--- src/rtl/err_correct.sv ---
// ---------------------------------------------------------------------------
// err_correct : single-error data-bit correction stage with a valid/ready
//               pipeline register and saturating error statistics counters.
// Revision    : 1.0
// ---------------------------------------------------------------------------
`default_nettype none

module err_correct #(
  parameter int DATA_WIDTH = 32,
  parameter int CNT_WIDTH  = 16
) (
  input  logic                  clk,
  input  logic                  rst,
  input  logic                  in_valid,
  output logic                  in_ready,
  input  logic [DATA_WIDTH-1:0] data_in,
  input  logic [1:0]            NOF,
  input  logic [4:0]            NOE_Out,
  input  logic                  Small,
  input  logic                  Medium,
  output logic                  out_valid,
  input  logic                  out_ready,
  output logic [DATA_WIDTH-1:0] data_out,
  output logic [1:0]            err_status,
  input  logic                  cnt_clr,
  output logic [CNT_WIDTH-1:0]  corr_cnt,
  output logic [CNT_WIDTH-1:0]  uncorr_cnt
);

  localparam logic [1:0] NOF_NONE   = 2'b00;
  localparam logic [1:0] NOF_SINGLE = 2'b01;
  localparam logic [1:0] NOF_DOUBLE = 2'b10;

  logic [5:0]            width;
  logic [DATA_WIDTH-1:0] corrected;
  logic                  accept;
  logic                  is_single;
  logic                  is_multi;

  assign in_ready  = !out_valid || out_ready;
  assign accept    = in_valid && in_ready;
  assign is_single = (NOF == NOF_SINGLE);
  assign is_multi  = (NOF != NOF_NONE) && !is_single;

  always_comb begin
    width = 6'd32;
    if (Small)
      width = 6'd8;
    else if (Medium)
      width = 6'd16;
  end

  // A syndrome pointing at or beyond the active width names a parity bit,
  // so only in-range positions are flipped; bits above the width are zeroed.
  always_comb begin
    corrected = '0;
    for (int i = 0; i < DATA_WIDTH; i++) begin
      if (i < 32 && 6'(i) < width)
        corrected[i] = data_in[i] ^ (is_single && (NOE_Out == 5'(i)));
    end
  end

  always_ff @(posedge clk or posedge rst) begin
    if (rst) begin
      out_valid  <= 1'b0;
      data_out   <= '0;
      err_status <= NOF_NONE;
    end else if (accept) begin
      out_valid  <= 1'b1;
      data_out   <= corrected;
      err_status <= is_multi ? NOF_DOUBLE : NOF;
    end else if (out_ready) begin
      out_valid  <= 1'b0;
    end
  end

  always_ff @(posedge clk or posedge rst) begin
    if (rst) begin
      corr_cnt   <= '0;
      uncorr_cnt <= '0;
    end else if (cnt_clr) begin
      corr_cnt   <= '0;
      uncorr_cnt <= '0;
    end else if (accept) begin
      if (is_single && corr_cnt != '1)
        corr_cnt <= corr_cnt + 1'b1;
      if (is_multi && uncorr_cnt != '1)
        uncorr_cnt <= uncorr_cnt + 1'b1;
    end
  end

endmodule

`default_nettype wire

--- config.mk ---
export PLATFORM = ihp-sg13g2
export DESIGN_NAME = err_correct
export DESIGN_NICKNAME = d
export VERILOG_FILES = /design/src/rtl/err_correct.sv
export SDC_FILE = /design/constraint.sdc
export NUM_CORES = 1
export LEC_CHECK = 0
export BUFFER_PORTS_ARGS = -buffer_cell sg13g2_buf_4
export CORE_MARGIN = 17
export CORE_UTILIZATION = 58
export CTS_CLUSTER_SIZE = 7
export DETAILED_ROUTE_END_ITERATION = 12
export HOLD_SLACK_MARGIN = 0.03
export PLACE_DENSITY = 0.85
export SLEW_MARGIN = 10
export SYNTH_ARGS = -nofsm -noshare
export SYNTH_HDL_FRONTEND = slang
export SYNTH_SLANG_ARGS = --single-unit
export TNS_END_PERCENT = 100
--- constraint.sdc ---
create_clock -name clk -period 3.14 [get_ports clk]
set_clock_uncertainty 0.2 [all_clocks]
set_input_delay 0.314 -clock clk [delete_from_list [all_inputs] [get_ports clk]]
set_output_delay 0.314 -clock clk [all_outputs]
set_load 0.01 [all_outputs]
==> impl_metrics.ini, run 1 <==
[floorplanning]
die_h_um = 144.8
ios = 114
core-area_sq_um = 11680
taps = 0
initial_utilization_pct = 60.92
fp.dieW_um = 144.8
die_area_sq_um = 20960
rows = 28

[pwr]
power-per-cell-area_nw_per_um2 = 221.5
p_leak_nw = 213.4
power_frac_comb_pct = 11.0
p_total_mw = 2.124
internal-power_mw = 1.731
vdd_drop_max_v = 0.002436
p_seq_share_pct = 58.3
power_frac_clock_pct = 30.7
p_sw_share_pct = 18.47
netSwitchingPower_mw = 0.3922

[synthesis]
synth.avg_cell_area_sq_um = 15.71
syn_inst = 453
yosysMostFrequentCell = dfrbpq_1
ys_types = 31
syn_area_sq_um = 7118
ys_ff_latch = 67
yosysTopAreaCellShare_pct = 46.11
ys_warn_count = 1
yosysTopAreaCell = dfrbpq_1
synth_commonest_cells = 67 x dfrbpq_1, 57 x nand2_1, 33 x nor3_1, 28 x o21ai_1
synth.area.top_cells = dfrbpq_1 46%, nand2_1 5.8%, xnor2_1 4.9%
synth_nets = 499
ys_seq_area_share_pct = 46.11
synth-main-ff-cell = dfrbpq_1

[layout]
n_antenna_cell = 0
stdcell_area_sq_um = 9589
area_delta_synth_final_pct = 34.72
fillers = 435
fin_nets = 659
drive_above_1_share_pct = 21.79

[clocking]
cts_buffer_depth = 2
postCtsSetupBuffers = 0
cts_resized = 0
cts.clk_slew.worst_paths_ps = 40
hold_buffers = 23
cts_root_buf = buf_4
insertion_delay_ps = 330
numCtsBuffers = 17
cts_tree = done
cts_sinks = 67
h-tree-depth = 4

[setup_path]
r2r_end = data_out[20]$_DFFE_PP0P_
rrSetupSlack_ps = 1300
cpMostUsedCell = buf_1
worstPathRequired_ps = 3150
end_kind = flip-flop
critPathSlowestCell = nor2b_1
slowest_delay_ps = 320
crit_chain = nor2b_1, inv_2, nand2_1, or3_1, buf_1, buf_1, o21ai_1
crit_arrival_ps = 1850
rr_startpoint = out_valid$_DFFE_PP0P_
worstPathMaxFanout = 8
start_kind = flip-flop
worst_r2r_path_depth = 7
crit_type = flip-flop to flip-flop

[grt]
grt_pass1_vias = 4125
grt_pass1_wl_mm = 28.21
grt_usage_pct = 11.78
grt_max_degree = 17
overflow = 0
antenna_found_initial = 0

[timing]
relSlewSlack_pct = 85.74
slew_violations = 0
final.period_utilization_pct = 58.57
setup_violations = 0
finalHoldViolations = 0
fin_crit_ps = 1839
drv_fanout = 1
clock.fmax_mhz = 543.8
rsz0062_at_grt = no
setup-tns-final_ps = 0
fin_ws_ps = 1301
tightestPinTransition_ps = 357.5

[outcome]
status = finished, violations left
violations = max-fanout violations

[min_path]
worstHoldEndpoint = data_out[26]$_DFFE_PP0P_
min_from = data_in[26]
hold-path-cell-count = 3
hold_class = input port to flip-flop

[route]
drtIter0Drc = 412
final_antenna_net_count = 0
wl_mm = 17.66
wl_metal3_mm = 7.247
wl_per_cell_um = 28.29
wl_metal2_mm = 9.172
vias = 4082
drc_errors = 0
drtPass1Iterations = 5
via_per_inst = 6.542
wl_metal4_mm = 1.225

[placed_design]
gp_congestion = 0.5509
place_ws_ps = 1221
place_area_sq_um = 8751
hpwlAfterDp_mm = 13.05
io_buffers = 113

[job]
cap_viol_max_count = 0
per-stage QoR:
step                utilization, %  hold slack, ps  instances
floorplan                        -           85.29        453
global placement             74.89           71.99        571
detailed placement           74.89           75.93        571
CTS                          82.07           37.09        624
global route                 82.07           37.34        624
finish                       82.07           48.81        624
worst max-delay path, delay by kind of cell (launching register included):
family | cells | cell delay, ps
simple gates | 3 | 690
buf+inv | 3 | 520
flops | 1 | 180
compound gates | 1 | 120
kinds of logic (layout without fill, tap and decap cells):
logic type             Yosys count  in the layout  synth area share [%]
AO/OA/AOI/OAI                   55             55                 7.774
XOR/XNOR                        24             24                 4.894
buffers and inverters           57            228                 5.914
flip-flops                      67             67                 46.11
multiplexers                    15             15                 3.824
AND/OR/NAND/NOR                235            235                 31.48
sequential cells by signal, indices dropped and copies added (netlist names):
name and cells:
data_out 32, corr_cnt 16, uncorr_cnt 16, err_status 2, out_valid 1
power groups by stage:
stage	Clock, mW	Combinational, mW	Sequential, mW
final	0.653	0.233	1.24
after detailed placement	0	0.210	1.25
after floorplan	0	0.0809	1.25
after CTS	0.659	0.230	1.24
after global placement	0	0.203	1.25
after global routing	0.698	0.252	1.24
routing by layer:
| layer | GRT usage [%] | vias to the layer above | part of all wire, % |
|---|---|---|---|
| Metal5 | 0 | - | 0.051 |
| Metal4 | 1.292 | 6 | 6.9 |
| Metal3 | 16.45 | 199 | 41 |
| Metal2 | 31.48 | 1883 | 52 |
| Metal1 | - | 1994 | - |
area by class of cell:
| cell class | count | area [sq um] | share of cell area [%] |
|---|---|---|---|
| Timing Repair Buffer | 177 | 2313 | 24.12 |
| Sequential cell | 67 | 3282 | 34.23 |
| Clock inverter | 13 | 70.76 | 0.7379 |
| Inverter | 21 | 116.1 | 1.211 |
| Clock buffer | 17 | 391.9 | 4.087 |
| Multi-Input combinational cell | 329 | 3415 | 35.61 |
how the worst max path moves through the flow:
| stage | cells past startpoint | slack, ps | start | endpoint |
|---|---|---|---|---|
| floorplan | 1 | 1250 | rst | corr_cnt[0]$_DFFE_PP0P_ |
| global placement | 8 | 1290 | out_ready | data_out[18]$_DFFE_PP0P_ |
| detailed placement | 8 | 1220 | out_ready | data_out[23]$_DFFE_PP0P_ |
| CTS | 7 | 1360 | out_valid$_DFFE_PP0P_ | data_out[23]$_DFFE_PP0P_ |
| global route | 7 | 1130 | out_valid$_DFFE_PP0P_ | data_out[20]$_DFFE_PP0P_ |
| finish | 7 | 1300 | out_valid$_DFFE_PP0P_ | data_out[20]$_DFFE_PP0P_ |
layout by cell type (no fill, tap or decap):
| cell type | netlist | final |
|---|---|---|
| nor4_2 | 3 | 3 |
| buf_1 | 26 | 41 |
| nand4_1 | 26 | 26 |
| or4_1 | 11 | 11 |
| inv_1 | 20 | 33 |
| or2_1 | 5 | 5 |
| buf_4 | 2 | 114 |
| dlygate4sd3_1 | 0 | 23 |
| nand3b_1 | 1 | 1 |
| a221oi_1 | 7 | 7 |
| nor2b_1 | 12 | 12 |
| xnor2_1 | 24 | 24 |
| o21ai_1 | 28 | 28 |
| nand2_1 | 57 | 57 |
| or3_1 | 2 | 2 |
| nor4_1 | 25 | 25 |
| nor3_2 | 2 | 2 |
| a22oi_1 | 1 | 1 |
| inv_2 | 1 | 1 |
| and3_1 | 3 | 3 |
| nor3_1 | 33 | 33 |
| and2_1 | 6 | 6 |
| nand3_1 | 18 | 18 |
| a21o_1 | 4 | 4 |
| dfrbpq_1 | 67 | 67 |
| a21oi_1 | 15 | 15 |
| mux2_1 | 15 | 15 |
| nor2_1 | 20 | 20 |
| buf_8 | 1 | 16 |
| nand2b_1 | 7 | 7 |
| and4_1 | 4 | 4 |
Power figures use the tool's default switching activity.
==> inputs of run 2 (changes only) <==
- CORE_UTILIZATION: 58 -> 54
- PLACE_DENSITY: 0.85 -> 0.8
- clock period: 3.14 -> 1.7 ns (I/O delays scaled with it)
==> run 2 against run 1 <==
The flow still finishes with violations (max-fanout violations); critical endpoint is now data_out[11]$_DFFE_PP0P_; sequential cell count did not move; design area is 5.2% higher; largest cell class unchanged; die area increased by 5.6%; critical path depth grew 1; wire length rose by 6.1%; power up 87%; non-clock buffer count rose by 37; combinational power increased by 110%; register-to-register slack got worse by 1200 ps; count of clock-buffer cells in the layout stayed put.
==> impl_metrics.ini, run 2 (synthesized netlist as in run 1, its figures left out) <==
[outcome]
status = finished, violations left
violations = max-fanout violations

[route]
wl_metal2_mm = 9.811
drc_errors = 0
wl_mm = 18.73
drtIter0Drc = 358
wl_metal4_mm = 1.337
wl_per_cell_um = 28.33
wl_metal3_mm = 7.579
drtPass1Iterations = 5
vias = 4218
top_layer = Metal4
via_per_inst = 6.381
final_antenna_net_count = 0

[job]
cap_viol_max_count = 0

[pwr]
p_leak_nw = 243.5
vdd_drop_max_v = 0.004479
power-per-cell-area_nw_per_um2 = 392.9
p_total_mw = 3.965

[timing]
final.period_utilization_pct = 97.97
clock.fmax_mhz = 600.4
setup_violations = 0
finalHoldViolations = 0
drv_fanout = 1
tightestPinTransition_ps = 390.9
relSlewSlack_pct = 84.41
slew_violations = 0
rsz0062_at_grt = no
fin_crit_ps = 1665
fin_ws_ps = 34.55
setup-tns-final_ps = 0

[clocking]
postCtsSetupBuffers = 0
cts_buffer_depth = 2
insertion_delay_ps = 330
cts_tree = done
numCtsBuffers = 17
h-tree-depth = 4
cts.clk_slew.worst_paths_ps = 30
cts_sinks = 67
cts_root_buf = buf_4

[layout]
largest_reg_flops = 32
drive_above_1_share_pct = 21.79
fillers = 483
multi_input_area_sq_um = 3415
final_util_pct = 80.59
final_common_cell = buf_4
n_antenna_cell = 0
final_cells = 661
area_delta_synth_final_pct = 41.78
seqCellArea_sq_um = 3282
mostFrequentLayoutCells = 116 x buf_4, 67 x dfrbpq_1, 57 x nand2_1
largest_register = data_out
reg.largest.list = data_out: 32 flops, corr_cnt: 16 flops, uncorr_cnt: 16 flops
fin_nets = 696

[floorplanning]
fp.dieW_um = 148.8
die_h_um = 148.8
ios = 114
taps = 0
rows = 29
initial_utilization_pct = 56.84
die_area_sq_um = 22140
core-area_sq_um = 12520

[setup_path]
worstPathMaxFanout = 8
worstPathRequired_ps = 1710
crit_type = input port to flip-flop
crit_arrival_ps = 1680
worst_r2r_path_depth = 7
end_kind = flip-flop
start_kind = input port

[placed_design]
hpwlAfterDp_mm = 13.75
place_ws_ps = 171.5
io_buffers = 113
gp_congestion = 0.4884
dp.cells = 585

[grt]
antenna_found_initial = 0
grt_pass1_wl_mm = 29.65
grt_pass1_vias = 4300
grt_max_degree = 17
grt_usage_pct = 11.91
overflow = 0

[min_path]
hold-path-cell-count = 5
hold_class = input port to flip-flop
==> run 2: cell types whose count changed in the layout (fill, tap and decap cells not counted), sizes merged <==
cell	before	now
dlygate4sd3	23	46
buf	171	185
==> run 2: worst paths after layout <==
path	startpoint	to	slack, ps
max	in_valid	data_out[11]$_DFFE_PP0P_	30
min	NOE_Out[3]	data_out[27]$_DFFE_PP0P_	80
max reg2reg	out_valid$_DFFE_PP0P_	data_out[11]$_DFFE_PP0P_	90
min reg2reg	data_out[17]$_DFFE_PP0P_	data_out[17]$_DFFE_PP0P_	90
max in group asynchronous	rst	corr_cnt[8]$_DFFE_PP0P_	600
min in group asynchronous	rst	data_out[16]$_DFFE_PP0P_	230
==> run 2: power breakdown <==
| part | switching [mW] | internal [mW] |
|---|---|---|
| clock | 0.466 | 0.731 |
| combinational | 0.222 | 0.260 |
| sequential | 0.0442 | 2.24 |
==> run 2: metal layers <==
layer	up-vias	GRT usage (%)
Metal1	2076	-
Metal2	1948	31.19
Metal3	194	17.14
Metal4	0	1.060
Metal5	-	0
==> run 2: critical path: stages <==
cell	delay, ps
dlygate4sd3_1	360
buf_4	110
inv_1	90
buf_1	160
or4_1	240
mux2_1	120
dlygate4sd3_1	380
nand2_1	50
==> run 2: final cells by class <==
class	count	share of cell area (%)
clock buffer	17	3.883
sequential	67	32.52
clock inverter	13	0.7012
timing repair buffer	214	27.89
multi-input combinational	329	33.84
inverter	21	1.169
==> run 2: per-stage QoR <==
stage,cell area [sq um],hold slack [ps]
after floorplan,7120,85.29
after global placement,8874,73.99
after detailed placement,8874,77.87
after CTS,10100,41.98
after global routing,10090,92.64
final,10090,84.61
==> run 2: timing repair <==
item / CTS / global route
setup endpoints to repair: 0 / 2
gates resized for setup: 0 / 2
hold buffers: 47 / 0
endpoints found under the hold margin: 60 / 0
==> inputs of run 3 (changes only) <==
- CORE_UTILIZATION: 54 -> 58
- PLACE_DENSITY: 0.8 -> 0.85
- clock period: 1.7 -> 2.03 ns (I/O delays scaled with it)
==> run 3 against run 2 <==
The flow still finishes with violations (max-fanout violations); power decreased by 16%; global-route usage increased by 0.28 points; sequential cell count unchanged; sequential power decreased by 17%; largest power group unchanged; register-to-register slack improved by 110 ps; wire length decreased by 0.92%; hold slack got worse by 32 ps; combinational power decreased by 19%.
==> impl_metrics.ini, run 3 (synthesized netlist as in run 1, its figures left out) <==
[outcome]
status = finished, violations left
violations = max-fanout violations

[timing]
finalHoldViolations = 0
setup_violations = 0
rsz0062_at_grt = no
clock.fmax_mhz = 521.2
relSlewSlack_pct = 86.21
tightestPinTransition_ps = 345.7
final.period_utilization_pct = 94.52
fin_ws_ps = 111.3
drv_fanout = 1
setup-tns-final_ps = 0
slew_violations = 0
fin_crit_ps = 1919

[placed_design]
hpwlAfterDp_mm = 13.40
place_ws_ps = 435.5
io_buffers = 113
dp.cells = 574
gp_congestion = 0.5497

[clocking]
h-tree-depth = 4
cts_sinks = 67
insertion_delay_ps = 330
cts_tree = done
numCtsBuffers = 17
cts_root_buf = buf_4
cts_buffer_depth = 2
cts_resized = 0
cts.clk_slew.worst_paths_ps = 30

[setup_path]
end_kind = flip-flop
crit_type = input port to flip-flop
crit_chain = dlygate4sd3_1, buf_4, nand2b_1, buf_1, nor4_1, mux2_1, dlygate4sd3_1, nand2_1
cpMostUsedCell = dlygate4sd3_1
worstPathMaxFanout = 7
crit_arrival_ps = 1940
worstPathRequired_ps = 2050
critPathSlowestCell = dlygate4sd3_1
slowest_delay_ps = 380
start_kind = input port

[floorplanning]
core-area_sq_um = 11680
rows = 28
initial_utilization_pct = 60.92
die_area_sq_um = 20960
die_h_um = 144.8
ios = 114
fp.dieW_um = 144.8
taps = 0

[layout]
fillers = 420
final_cells = 644
largest_register = data_out
largest_reg_flops = 32
mostFrequentLayoutCells = 114 x buf_4, 67 x dfrbpq_1, 57 x nand2_1
multi_input_area_sq_um = 3415
final_common_cell = buf_4
n_antenna_cell = 0
drive_above_1_share_pct = 21.43
seqCellArea_sq_um = 3282
fin_nets = 679
reg.largest.list = data_out: 32 flops, corr_cnt: 16 flops, uncorr_cnt: 16 flops
area_delta_synth_final_pct = 39.18

[pwr]
p_seq_share_pct = 57.6
netSwitchingPower_mw = 0.6204
power-per-cell-area_nw_per_um2 = 335.0
vdd_drop_max_v = 0.005436
p_leak_nw = 199.8
power_frac_clock_pct = 30.6
internal-power_mw = 2.698
power_frac_comb_pct = 11.8
p_sw_share_pct = 18.69

[route]
via_per_inst = 6.576
wl_mm = 18.56
drc_errors = 0
final_antenna_net_count = 0
drtIter0Drc = 448
wl_per_cell_um = 28.81
drtPass1Iterations = 5
vias = 4235

[grt]
overflow = 0
grt_pass1_vias = 4092
antenna_found_initial = 0
grt_pass1_wl_mm = 28.89
grt_max_degree = 17
grt_usage_pct = 12.20

[min_path]
hold_class = input port to async pin

[job]
cap_viol_max_count = 0
[run 3: power by group through the flow]
stage	clock network [mW]	registers, mW	logic, mW
CTS	1.01	1.91	0.384
global route	1.09	1.92	0.418
global placement	0	1.93	0.322
floorplan	0	1.94	0.125
finish	1.01	1.91	0.391
detailed placement	0	1.93	0.331
[run 3: routing by layer]
layer	global-route usage, %	wire length (um)
Metal3	16.71	7275
Metal2	33.80	9887
Metal5	0	26
Metal4	0.5473	1366
[run 3: path summary, 6_finish.rpt]
| kind | endpoint | slack (ps) | depth (start not counted) | start |
|---|---|---|---|---|
| min | corr_cnt[3]$_DFFE_PP0P_ | 50 | 2 | rst |
| min reg2reg | data_out[9]$_DFFE_PP0P_ | 90 | 2 | data_out[9]$_DFFE_PP0P_ |
| max in group asynchronous | data_out[6]$_DFFE_PP0P_ | 1200 | 4 | rst |
| max reg2reg | data_out[24]$_DFFE_PP0P_ | 200 | 8 | out_valid$_DFFE_PP0P_ |
| max | data_out[13]$_DFFE_PP0P_ | 110 | 8 | NOF[1] |
| min in group clk | corr_cnt[8]$_DFFE_PP0P_ | 70 | 5 | NOF[0] |
[run 3: worst max-delay path: cells and delay by family]
kind | cells | cell delay [ps]
buffers and inverters | 4 | 1040
multiplexers | 1 | 210
AND/OR/NAND/NOR | 3 | 490
[run 3: cell type report]
| cell class | count | area share [%] |
|---|---|---|
| Inverter | 21 | 1.172 |
| Multi-Input combinational cell | 329 | 34.47 |
| Clock buffer | 17 | 3.956 |
| Clock inverter | 13 | 0.7143 |
| Sequential cell | 67 | 33.13 |
| Timing Repair Buffer | 197 | 26.56 |
[run 3: metrics by stage]
| step | hold slack [ps] | cell area, sq um | utilization, % | power [mW] |
|---|---|---|---|---|
| global placement | 72.93 | 8791 | 75.23 | 2.248 |
| floorplan | 85.29 | 7118 | - | 2.063 |
| CTS | 39.11 | 9907 | 84.78 | 3.309 |
| finish | 52.67 | 9907 | 84.78 | 3.319 |
| detailed placement | 76.66 | 8791 | 75.23 | 2.261 |
| global route | 34.76 | 9907 | 84.78 | 3.426 |
[run 3: what timing repair did]
action                    in CTS  in global routing
setup buffers                  0                  0
hold buffers                  40                  0
hold endpoints to repair      46                  0
